## src/rtl/z_pattern_tracker_if.sv

```systemverilog
// Symbol-in / match-event-out bundle for z_pattern_tracker.
// The master drives symbols and consumes events; the slave is the tracker.
interface z_pattern_tracker_if #(
  parameter int CNT_W = 8,
  parameter int RUN_W = 4
);
  logic             in_valid;
  logic             in_ready;
  logic             z1;
  logic             z2;
  logic             out_valid;
  logic             out_ready;
  logic [CNT_W-1:0] out_count;
  logic [CNT_W-1:0] match_count;
  logic             sat;
  logic [RUN_W-1:0] run_len;

  modport master (
    output in_valid, z1, z2, out_ready,
    input  in_ready, out_valid, out_count, match_count, sat, run_len
  );

  modport slave (
    input  in_valid, z1, z2, out_ready,
    output in_ready, out_valid, out_count, match_count, sat, run_len
  );
endinterface

```

## src/rtl/z_pattern_tracker.sv

```systemverilog
// z_pattern_tracker: watches the decoder's (Z1,Z2) symbol stream for the
// sequence 10 -> 00 -> 11, counts matches (saturating), tracks the length of
// the current run of identical symbols and emits one event per match on a
// valid/ready port. A pending event stalls the input so no event is lost.
module z_pattern_tracker #(
  parameter int CNT_W = 8,
  parameter int RUN_W = 4
) (
  input  logic                clk,
  input  logic                rst_n,
  input  logic                clr,
  z_pattern_tracker_if.slave  bus
);

  typedef enum logic [1:0] {
    IDLE   = 2'd0,
    GOT_A  = 2'd1,
    GOT_AB = 2'd2
  } state_t;

  state_t           state_q, state_d;
  logic [1:0]       last_sym_q, last_sym_d;
  logic [RUN_W-1:0] run_len_q, run_len_d;
  logic [CNT_W-1:0] cnt_q, cnt_d;
  logic [CNT_W-1:0] out_count_q, out_count_d;
  logic             sat_q, sat_d;
  logic             out_valid_q, out_valid_d;

  logic [1:0]       sym;
  logic             in_ready;
  logic             accept;
  logic             match;

  function automatic logic [CNT_W-1:0] sat_inc_cnt(input logic [CNT_W-1:0] v);
    return (v == '1) ? v : v + CNT_W'(1);
  endfunction

  function automatic logic [RUN_W-1:0] sat_inc_run(input logic [RUN_W-1:0] v);
    return (v == '1) ? v : v + RUN_W'(1);
  endfunction

  assign sym      = {bus.z1, bus.z2};
  // Only a pending, unconsumed event can stall the input.
  assign in_ready = !out_valid_q || bus.out_ready;
  assign accept   = bus.in_valid && in_ready;

  // Next-state: pattern FSM, run length, match counter and event register.
  always_comb begin
    state_d     = state_q;
    last_sym_d  = last_sym_q;
    run_len_d   = run_len_q;
    cnt_d       = cnt_q;
    sat_d       = sat_q;
    out_valid_d = out_valid_q;
    out_count_d = out_count_q;
    match       = 1'b0;

    if (clr) begin
      state_d     = IDLE;
      last_sym_d  = 2'b00;
      run_len_d   = '0;
      cnt_d       = '0;
      sat_d       = 1'b0;
      out_valid_d = 1'b0;
      out_count_d = '0;
    end else begin
      if (out_valid_q && bus.out_ready) begin
        out_valid_d = 1'b0;
      end

      if (accept) begin
        unique case (state_q)
          IDLE:    state_d = (sym == 2'b10) ? GOT_A : IDLE;
          GOT_A: begin
            if (sym == 2'b00)      state_d = GOT_AB;
            else if (sym == 2'b10) state_d = GOT_A;
            else                   state_d = IDLE;
          end
          GOT_AB: begin
            if (sym == 2'b11) begin
              state_d = IDLE;
              match   = 1'b1;
            end else if (sym == 2'b10) begin
              state_d = GOT_A;
            end else begin
              state_d = IDLE;
            end
          end
          default: state_d = IDLE;
        endcase

        // run_len==0 only right after reset/clear, where the first symbol starts a run.
        if ((sym == last_sym_q) && (run_len_q != '0)) begin
          run_len_d = sat_inc_run(run_len_q);
        end else begin
          run_len_d = RUN_W'(1);
        end
        last_sym_d = sym;
      end

      // A match overrides the drain so the new event is always presented.
      if (match) begin
        cnt_d       = sat_inc_cnt(cnt_q);
        sat_d       = sat_q || (cnt_q == '1);
        out_valid_d = 1'b1;
        out_count_d = cnt_d;
      end
    end
  end

  // State register with asynchronous active-low reset.
  always_ff @(posedge clk or negedge rst_n) begin
    if (!rst_n) begin
      state_q     <= IDLE;
      last_sym_q  <= 2'b00;
      run_len_q   <= '0;
      cnt_q       <= '0;
      sat_q       <= 1'b0;
      out_valid_q <= 1'b0;
      out_count_q <= '0;
    end else begin
      state_q     <= state_d;
      last_sym_q  <= last_sym_d;
      run_len_q   <= run_len_d;
      cnt_q       <= cnt_d;
      sat_q       <= sat_d;
      out_valid_q <= out_valid_d;
      out_count_q <= out_count_d;
    end
  end

  assign bus.in_ready    = in_ready;
  assign bus.out_valid   = out_valid_q;
  assign bus.out_count   = out_count_q;
  assign bus.match_count = cnt_q;
  assign bus.sat         = sat_q;
  assign bus.run_len     = run_len_q;

endmodule

```

## src/flat_wrapper.sv

```systemverilog
// flat-port wrapper written by rule: the top's interface ports become plain ports
module z_pattern_tracker_flat 
#(
  parameter int CNT_W = 8,
  parameter int RUN_W = 4
)
  (clk, rst_n, clr, bus_in_valid, bus_z1, bus_z2, bus_out_ready, bus_in_ready, bus_out_valid, bus_out_count, bus_match_count, bus_sat, bus_run_len);
  z_pattern_tracker_if #(.CNT_W(CNT_W), .RUN_W(RUN_W)) bus_i ();
  input  logic clk;
  input  logic rst_n;
  input  logic clr;
  input wire logic [$bits(bus_i.in_valid)-1:0] bus_in_valid;
  input wire logic [$bits(bus_i.z1)-1:0] bus_z1;
  input wire logic [$bits(bus_i.z2)-1:0] bus_z2;
  input wire logic [$bits(bus_i.out_ready)-1:0] bus_out_ready;
  output wire logic [$bits(bus_i.in_ready)-1:0] bus_in_ready;
  output wire logic [$bits(bus_i.out_valid)-1:0] bus_out_valid;
  output wire logic [$bits(bus_i.out_count)-1:0] bus_out_count;
  output wire logic [$bits(bus_i.match_count)-1:0] bus_match_count;
  output wire logic [$bits(bus_i.sat)-1:0] bus_sat;
  output wire logic [$bits(bus_i.run_len)-1:0] bus_run_len;
  assign bus_i.in_valid = bus_in_valid;
  assign bus_i.z1 = bus_z1;
  assign bus_i.z2 = bus_z2;
  assign bus_i.out_ready = bus_out_ready;
  assign bus_in_ready = bus_i.in_ready;
  assign bus_out_valid = bus_i.out_valid;
  assign bus_out_count = bus_i.out_count;
  assign bus_match_count = bus_i.match_count;
  assign bus_sat = bus_i.sat;
  assign bus_run_len = bus_i.run_len;
  z_pattern_tracker #(.CNT_W(CNT_W), .RUN_W(RUN_W)) u_core (.clk(clk), .rst_n(rst_n), .clr(clr), .bus(bus_i));
endmodule
```

## config.mk

```make
export PLATFORM = ihp-sg13g2
export DESIGN_NAME = z_pattern_tracker_flat
export DESIGN_NICKNAME = d
export VERILOG_FILES = /design/src/rtl/z_pattern_tracker_if.sv /design/src/rtl/z_pattern_tracker.sv /design/src/flat_wrapper.sv
export SDC_FILE = /design/constraint.sdc
export NUM_CORES = 1
export LEC_CHECK = 0
export BUFFER_PORTS_ARGS = -buffer_cell sg13g2_buf_4
export CAP_MARGIN = 20
export CORE_AREA = 20 20 83 86
export DETAILED_ROUTE_END_ITERATION = 10
export DIE_AREA = 0 0 103 106
export GPL_TIMING_DRIVEN = 0
export PLACE_DENSITY = 0.78
export SETUP_SLACK_MARGIN = 0.1
export SKIP_CTS_REPAIR_TIMING = 1
export SLEW_MARGIN = 15
export SYNTH_ARGS = -nofsm -noshare
export SYNTH_HDL_FRONTEND = slang
export SYNTH_SLANG_ARGS = --single-unit
```

## constraint.sdc

```tcl
create_clock -name clk -period 1.8 [get_ports clk]
set_clock_uncertainty 0.2 [all_clocks]
set_input_delay 0.36 -clock clk [delete_from_list [all_inputs] [get_ports clk]]
set_output_delay 0.36 -clock clk [all_outputs]
set_load 0.01 [all_outputs]
```

==> results of run 1 <==
[cells by family (layout without fill, tap and decap cells)]
kind of cell,Yosys count,in the layout,synth area share (%)
compound gates,18,18,9.31
flops,18,18,48.2
simple gates,53,53,27.7
mux,5,5,4.96
buf+inv,23,66,8.33
xor+xnor,2,2,1.59
[how the worst min path moves through the flow]
| stage | from | end | slack (ps) | cells past startpoint |
|---|---|---|---|---|
| final | u_core.bus.run_len[3] | u_core.bus.run_len[3] | 130 | 2 |
| after global routing | u_core.last_sym_q[1] | u_core.last_sym_q[1] | 150 | 2 |
| after CTS | u_core.last_sym_q[0] | u_core.last_sym_q[0] | 130 | 2 |
| after detailed placement | u_core.last_sym_q[0] | u_core.last_sym_q[0] | 110 | 2 |
| after global placement | u_core.bus.sat | u_core.bus.sat | 80 | 2 |
| after floorplan | u_core.last_sym_q[0] | u_core.last_sym_q[0] | 90 | 2 |
[cell type report]
type | count | area share [%]
Buffer | 11 | 3.69
Clock buffer | 5 | 1.92
Clock inverter | 2 | 0.462
Inverter | 12 | 2.77
Multi-Input combinational cell | 78 | 33.8
Sequential cell | 18 | 37.4
Timing Repair Buffer | 36 | 20.0
[cells in the final DEF, fill, tap and decap left out, drive strengths merged]
cell type  instances
nor2               8
nand2             14
a22oi              2
nor3               5
nand4              5
or4                1
and4               1
a21oi              9
mux2               5
and2               3
xor2               2
o21ai              6
buf               52
nand2b             3
inv               14
a21o               1
nor4               4
dfrbpq            18
or3                1
nand3              3
nor2b              5
[sequential cells by signal, summed over array words and instances, names as in the netlist]
name / flops
u_core.bus.sat: 1
u_core.bus.out_valid: 1
u_core.state_q: 2
u_core.last_sym_q: 2
u_core.bus.run_len: 4
u_core.bus.match_count: 8
[metrics by stage]
step | worst slack (ps) | total power [mW] | area [sq um]
finish | 337 | 0.745 | 2360
global route | 267 | 0.766 | 2360
CTS | 349 | 0.749 | 2360
detailed placement | 143 | 0.606 | 2300
global placement | 293 | 0.600 | 2250
floorplan | 462 | 0.578 | 1830
[power by group]
| group | internal, mW | switching, mW | total, mW |
|---|---|---|---|
| clock network | 0.0586 | 0.0895 | 0.148 |
| logic | 0.0200 | 0.0265 | 0.0465 |
| registers | 0.545 | 0.00551 | 0.550 |
| total | 0.623 | 0.122 | 0.745 |
[cell usage after synthesis]
| master | n | area, sq um |
|---|---|---|
| dfrbpq_1 | 18 | 882 |
| nand2_1 | 14 | 102 |
| inv_1 | 12 | 65.3 |
| buf_1 | 10 | 72.6 |
| a21oi_1 | 9 | 81.6 |
| nor2_1 | 7 | 50.8 |
| o21ai_1 | 6 | 54.4 |
| mux2_1 | 5 | 90.7 |
| nand4_1 | 5 | 54.4 |
| nor2b_1 | 4 | 36.3 |
| nor4_1 | 4 | 43.5 |
| and2_1 | 3 | 27.2 |
| nand3_1 | 3 | 27.2 |
| nor3_2 | 3 | 49.0 |
| a22oi_1 | 2 | 21.7 |
| nand2b_1 | 2 | 18.1 |
| nor3_1 | 2 | 18.1 |
| xor2_1 | 2 | 29.0 |
| a21o_1 | 1 | 12.7 |
| and4_1 | 1 | 14.5 |
| buf_4 | 1 | 14.5 |
| nand2b_2 | 1 | 14.5 |
| nor2_2 | 1 | 10.9 |
| nor2b_2 | 1 | 12.7 |
| or3_1 | 1 | 12.7 |
| or4_1 | 1 | 14.5 |
[layer usage]
layer	routed length, um	vias up	GRT usage [%]
Metal5	0	-	0
Metal4	49	0	0
Metal3	1690	21	7.87
Metal2	2300	425	16.1
Metal1	-	495	-
[worst min-delay path: stages, from the launching register on]
cell	delay (ps)
dfrbpq_1	210
inv_1	40
a22oi_1	40
==> run_results.csv, run 1 <==
group,metric,value,unit
yosys,syn_avg_cell_area,15.4,sq um
setup_path,worstPathBufferInverterCount,3,
cts,htreeDepth,2,
setup_path,rr_worst_depth,6,
cells_and_area,drive_gt1_share,25.3,%
yosys,synth_cells,119,
cts,clock_latency,190,ps
cts,cts-root-buf,"buf_2",
floorplan,taps,0,
floorplan,die_w,103,um
setup_path,cp.arrival,1340,ps
floorplan,fp.coreArea,3770,sq um
setup_path,rrSetupSlack,380,ps
cells_and_area,multi_input_area,797,sq um
cells_and_area,nets,169,
timing,setup_viol,0,
placement,io_buffer_count,29,
timing,slew_headroom,90.1,%
floorplan,die_h,106,um
setup_path,critPathCaptureType,"flip-flop",
job,drv_cap,0,
global_route,grt_max_degree,9,
yosys,synth-seq-cells,18,
timing,finalSetupTns,0,ps
floorplan,die_area,10900,sq um
global_route,grt_pass1_vias,976,
floorplan,start_util,48.5,%
cells_and_area,layoutNonFillerInstCount,162,
cells_and_area,area_delta_synth_final,28.8,%
setup_path,cpMostUsedCell,"buf_4",
drt,drt_iter0_drc,57,
drt,dr.pass1.iters,4,
hold_path,hold_path_class,"flip-flop to flip-flop",
drt,wirelength,4030,um
timing,finalHoldViolCount,0,
cells_and_area,final-seq-area,882,sq um
timing,fin_crit_sh,81.3,%
cts,cts.sinks,18,
global_route,grt.overflow.total,0,
timing,fin_hold_ws,126,ps
setup_path,cpPeakStageDelay,210,ps
drt,viasPerCell,5.81,
cells_and_area,final_core_util,62.5,%
timing,period_minus_slack,1460,ps
global_route,grt_pass1_wl,6650,um
setup_path,path_max_fanout,8,
yosys,ys_seq_area_share,48.2,%
cts,cts_tree,"built",
setup_path,crit_family,"simple AND/OR/NAND/NOR gates",
power_and_ir_drop,power_density,316,nW/um^2
drt,drc,0,
setup_path,cp_num_cells,7,
cts,clk_pin_slew,60,ps
yosys,synth_cell_types,26,
placement,dp_hpwl,3190,um
setup_path,critPathCapture,"u_core.bus.match_count[2]",
global_route,antenna_found_initial,0,
drt,num_vias,941,
outcome,outcome,"complete, no violations",
setup_path,timing.rr.end,"u_core.bus.match_count[2]",
global_route,grt_usage,5.67,%
drt,wire_per_inst,24.9,um
timing,fmaxAchievable,683,MHz
cts,clockBufferDepth,2,
power_and_ir_drop,cellLeakagePower,102,nW
setup_path,r2r_start,"u_core.state_q[1]",
floorplan,row_count,16,
timing,drv_slew,0,
setup_path,crit_required,1680,ps
setup_path,crit_type,"input port to flip-flop",
cts,numCtsBuffers,5,
setup_path,path_cells,"buf_4, nor2b_2, nand4_1, buf_4, buf_1, nor3_2, mux2_1",
setup_path,cp_slowest_cell,"nand4_1",
cells_and_area,fillers,207,
timing,drv_fanout,0,
setup_path,start_kind,"input port",
placement,post-place-cells,155,
power_and_ir_drop,irDropWorstVdd,0.00264,V
yosys,synth_nets,126,
setup_path,critPathLaunch,"bus_z1",
drt,ant_nets,0,
cells_and_area,n_antenna_cell,0,
floorplan,io_pins,30,
timing,rsz0062_at_grt,"no",
placement,gp_routability_congestion,0.522,
yosys,yosys_warnings,1,
yosys,netlist_area,1830,sq um
timing,worstMarginPinSlew,248,ps
(Power assumes the default switching activity.)
==> inputs of run 2 (changes only) <==
--- a/config.mk
+++ b/config.mk
@@ -7,11 +7,11 @@
 export LEC_CHECK = 0
 export BUFFER_PORTS_ARGS = -buffer_cell sg13g2_buf_4
 export CAP_MARGIN = 20
-export CORE_AREA = 20 20 83 86
+export CORE_MARGIN = 20
+export CORE_UTILIZATION = 47
 export DETAILED_ROUTE_END_ITERATION = 10
-export DIE_AREA = 0 0 103 106
 export GPL_TIMING_DRIVEN = 0
-export PLACE_DENSITY = 0.78
+export PLACE_DENSITY = 0.81
 export SETUP_SLACK_MARGIN = 0.1
 export SKIP_CTS_REPAIR_TIMING = 1
 export SLEW_MARGIN = 15
==> constraint.sdc (replaced) <==
create_clock -name clk -period 1.27 [get_ports clk]
set_clock_uncertainty 0.2 [all_clocks]
set_input_delay 0.254 -clock clk [delete_from_list [all_inputs] [get_ports clk]]
set_output_delay 0.254 -clock clk [all_outputs]
set_load 0.01 [all_outputs]
==> run_results.csv, run 2 (synthesis results as in run 1) <==
group,metric,value,unit
floorplan,row_count,15,
cts,clock_latency,190,ps
floorplan,taps,0,
cells_and_area,drive_gt1_share,30.1,%
timing,finalHoldViolCount,0,
cells_and_area,final-seq-area,891,sq um
placement,io_buffer_count,29,
floorplan,start_util,52.1,%
hold_path,hold_path_class,"input port to flip-flop",
drt,dr.pass1.iters,4,
hold_path,holdCritStartpoint,"bus_z2",
global_route,grt_pass1_vias,897,
timing,setup_viol,0,
cells_and_area,final_cell_mix,"buf_4 (31), buf_1 (25), inv_1 (14)",
cells_and_area,fillers,161,
drt,wirelength,3950,um
drt,ant_nets,0,
global_route,grt_pass1_wl,5900,um
timing,worstMarginPinSlew,234,ps
timing,fin_crit_sh,97.1,%
setup_path,start_kind,"flip-flop",
cells_and_area,mostFrequentLayoutCell,"buf_4",
setup_path,path_cells,"and2_1, nand4_1, buf_4, buf_16, nor3_2, mux2_1",
cts,clk_pin_slew,60,ps
cells_and_area,nets,180,
cells_and_area,largest_reg_flops,8,
setup_path,r2r_start,"u_core.state_q[1]",
setup_path,path_max_fanout,7,
setup_path,cp_slowest_cell,"dfrbpq_2",
cts,cts.sinks,18,
timing,rsz0062_at_grt,"yes",
cts,cts_tree,"built",
cts,numCtsBuffers,5,
timing,slew_headroom,90.7,%
setup_path,cp.arrival,1110,ps
cells_and_area,multi_input_area,822,sq um
cts,clockBufferDepth,2,
setup_path,cpPeakStageDelay,200,ps
drt,num_vias,958,
setup_path,critPathLaunch,"u_core.state_q[1]",
floorplan,die_area,10500,sq um
drt,viasPerCell,5.54,
power_and_ir_drop,power.total,1.05,mW
global_route,use_metal3,7.22,%
setup_path,worstPathBufferInverterCount,2,
floorplan,io_pins,30,
global_route,busiest_layer,"Metal2",
power_and_ir_drop,cellLeakagePower,80.2,nW
setup_path,crit_required,1140,ps
placement,gp_routability_congestion,0.479,
setup_path,crit_family,"simple AND/OR/NAND/NOR gates",
floorplan,fp.coreArea,3510,sq um
floorplan,die_h,102,um
timing,drv_fanout,0,
placement,placed_cell_area,2300,sq um
global_route,grt.overflow.total,0,
cells_and_area,stdcell_area,2520,sq um
drt,drt_iter0_drc,58,
cells_and_area,n_antenna_cell,0,
cells_and_area,area_delta_synth_final,37.7,%
outcome,outcome,"complete, no violations",
job,drv_cap,0,
placement,post-place-cells,155,
global_route,antenna_found_initial,0,
setup_path,crit_type,"flip-flop to flip-flop",
power_and_ir_drop,irDropWorstVdd,0.00318,V
setup_path,critPathCaptureType,"flip-flop",
global_route,use_metal4,0,%
placement,dp_hpwl,3030,um
timing,drv_slew,0,
timing,fmaxAchievable,811,MHz
floorplan,die_w,102,um
cells_and_area,layoutNonFillerInstCount,173,
drt,wire_per_inst,22.8,um
power_and_ir_drop,power_density,418,nW/um^2
drt,drc,0,
cts,cts-root-buf,"buf_2",
timing,finalSetupTns,0,ps
global_route,gr-usage-metal2,14.4,%
timing,period_minus_slack,1230,ps
cts,htreeDepth,2,
global_route,grt_max_degree,9,
global_route,grt_usage,5.16,%
## run 2: changes by cell type in the layout (fill, tap and decap cells not counted), moves of 2 or more
cell	before	now
buf_1	17	25
dfrbpq_1	18	13
dfrbpq_2	0	5
nor4_1	4	2
nor4_2	0	2
## run 2: metrics by stage
| stage | hold slack [ps] | setup slack (ps) | util [%] |
|---|---|---|---|
| 5_1_grt | 55.6 | -30.7 | 71.8 |
| 4_1_cts | 54.5 | -197 | 67.2 |
| 2_1_floorplan | 85.5 | 59.3 | - |
| 3_3_place_gp | 83.5 | -146 | 64.1 |
| 6_report | 57.2 | 37.1 | 71.8 |
| 3_5_place_dp | 91.1 | -324 | 65.6 |
## run 2: final timing paths
| path | endpoint | slack (ps) | depth (start not counted) |
|---|---|---|---|
| worst max-delay path | u_core.bus.match_count[2] | 40 | 6 |
| worst min-delay path | u_core.last_sym_q[0] | 60 | 3 |
| worst max register to register | u_core.bus.match_count[2] | 40 | 6 |
| worst min register to register | u_core.bus.sat | 100 | 2 |
| max in group asynchronous | u_core.bus.run_len[2] | 390 | 3 |
| min in group asynchronous | u_core.bus.sat | 180 | 2 |
## run 2: routing by layer
metal,vias up,routed length [um]
Metal5,-,0
Metal4,0,133
Metal3,25,1530
Metal2,416,2290
Metal1,517,-
## run 2: cell type report
class | instances | share of cell area, %
Buffer | 11 | 3.46
Clock buffer | 5 | 1.80
Clock inverter | 2 | 0.432
Inverter | 12 | 2.59
Multi-Input combinational cell | 78 | 32.6
Sequential cell | 18 | 35.3
Timing Repair Buffer | 47 | 23.8
## run 2: worst reg2reg max path, delay by kind of cell, from the launching register on
family                 cells  stage delay (ps)
buffers and inverters      2              220
and+or+nand+nor            3              330
muxes                      1              180
DFF                        1              200
## run 2: power by group
| part | switching, mW | internal [mW] | total, mW |
|---|---|---|---|
| Combinational | 0.0371 | 0.0289 | 0.0659 |
| Clock | 0.124 | 0.0830 | 0.207 |
| Sequential | 0.00710 | 0.773 | 0.780 |
| Total | 0.168 | 0.885 | 1.05 |
==> inputs of run 3 (changes only) <==
==> constraint.sdc (replaced) <==
create_clock -name clk -period 1.1 [get_ports clk]
set_clock_uncertainty 0.2 [all_clocks]
set_input_delay 0.22 -clock clk [delete_from_list [all_inputs] [get_ports clk]]
set_output_delay 0.22 -clock clk [all_outputs]
set_load 0.01 [all_outputs]
==> run_results.csv, run 3 (synthesis results as in run 1) <==
group,metric,value,unit
cts,htreeDepth,2,
cts,numCtsBuffers,5,
floorplan,io_pins,30,
hold_path,hold_path_class,"input port to flip-flop",
timing,worstMarginPinSlew,242,ps
cells_and_area,largest_reg_flops,8,
cells_and_area,multi_input_area,855,sq um
timing,slew_headroom,90.3,%
drt,wirelength,4550,um
cts,cts_tree,"built",
drt,wire_per_inst,25.0,um
timing,drv_fanout,0,
outcome,violations,"setup timing",
floorplan,fp.coreArea,3510,sq um
placement,post-place-cells,155,
setup_path,cp.arrival,1210,ps
cells_and_area,mostFrequentLayoutCell,"buf_1",
global_route,grt_pass1_wl,6640,um
timing,fmaxAchievable,758,MHz
cells_and_area,nets,188,
timing,fin_ws,-218,ps
timing,rsz0062_at_grt,"yes",
placement,dp_hpwl,3100,um
floorplan,row_count,15,
global_route,grt_pass1_vias,973,
cts,cts.sinks,18,
timing,setup_viol,10,
cts,clk_pin_slew,60,ps
cells_and_area,area_delta_synth_final,49.2,%
outcome,outcome,"finished with violations",
cts,clockBufferDepth,2,
floorplan,taps,0,
cts,cts-root-buf,"buf_2",
timing,drv_slew,0,
floorplan,start_util,52.1,%
power_and_ir_drop,cellLeakagePower,71.0,nW
setup_path,crit_required,990,ps
drt,drc,0,
cells_and_area,final-seq-area,905,sq um
placement,gp_routability_congestion,0.541,
placement,io_buffer_count,29,
drt,ant_nets,0,
setup_path,path_max_fanout,3,
cts,clock_latency,190,ps
setup_path,crit_type,"flip-flop to flip-flop",
timing,fin_crit_sh,120,%
global_route,antenna_found_initial,0,
job,drv_cap,0,
power_and_ir_drop,irDropWorstVdd,0.00460,V
drt,viasPerCell,5.88,
floorplan,die_area,10500,sq um
drt,num_vias,1070,
timing,period_minus_slack,1320,ps
power_and_ir_drop,power_density,459,nW/um^2
cells_and_area,drive_gt1_share,39.6,%
setup_path,rrSetupSlack,-220,ps
cells_and_area,fillers,158,
cells_and_area,layoutNonFillerInstCount,182,
setup_path,start_kind,"flip-flop",
global_route,grt.overflow.total,0,
cells_and_area,final_core_util,77.8,%
drt,drt_iter0_drc,74,
global_route,grt_max_degree,9,
floorplan,die_w,102,um
drt,dr.pass1.iters,4,
global_route,grt_usage,5.73,%
timing,finalHoldViolCount,0,
cells_and_area,final_cell_mix,"buf_1 (27), buf_4 (24), inv_1 (14)",
setup_path,critPathCaptureType,"flip-flop",
floorplan,die_h,102,um
cells_and_area,n_antenna_cell,0,
==> run 3: cell count changes in the layout (fill, tap and decap cells not counted), sizes merged <==
cell         previous run  this run
dlygate4sd3             0         1
buf                    63        71
==> run 3: worst paths after layout <==
path | startpoint | end | depth (start not counted)
worst max-delay path | u_core.state_q[1] | u_core.bus.match_count[6] | 6
worst min-delay path | bus_z1 | u_core.last_sym_q[1] | 3
worst max register to register | u_core.state_q[1] | u_core.bus.match_count[6] | 6
worst min register to register | u_core.bus.sat | u_core.bus.sat | 2
max in group asynchronous | rst_n | u_core.bus.run_len[2] | 3
min in group asynchronous | rst_n | u_core.bus.sat | 2
==> run 3: metal layers <==
| metal | vias up | GRT usage, % | routed length [um] |
|---|---|---|---|
| Metal3 | 37 | 8.52 | 1890 |
| Metal4 | 0 | 0 | 134 |
| Metal1 | 534 | - | - |
| Metal2 | 499 | 15.3 | 2530 |
| Metal5 | - | 0 | 0 |
==> run 3: report_power, final <==
part           internal, mW  total, mW  switching (mW)
registers             0.895      0.902         0.00640
logic                0.0401     0.0911          0.0509
clock network         0.106      0.261           0.155
==> run 3: cell type report <==
type | count | share of cell area [%]
Clock buffer | 6 | 1.93
Buffer | 11 | 3.46
Sequential cell | 18 | 33.2
Multi-Input combinational cell | 78 | 31.3
Inverter | 12 | 2.39
Clock inverter | 2 | 0.399
Timing Repair Buffer | 55 | 27.4
==> run 3: worst max-delay path, cell delays in order, from the launching register on <==
cell	delay (ps)
dfrbpq_2	210
and2_1	80
nand4_1	160
buf_1	120
buf_1	80
nor4_2	170
mux2_1	190
==> run 3: per-stage QoR <==
stage,hold slack (ps),cell area [sq um],total power [mW],setup slack (ps),TNS [ps]
3_3_place_gp,87.2,2250,0.982,-293,-2400
3_5_place_dp,86.0,2300,0.990,-455,-3580
6_report,26.2,2730,1.25,-218,-1430
4_1_cts,11.4,2370,1.24,-332,-2570
2_1_floorplan,85.5,1830,0.945,-76.5,-405
5_1_grt,2.00,2730,1.30,-286,-2320
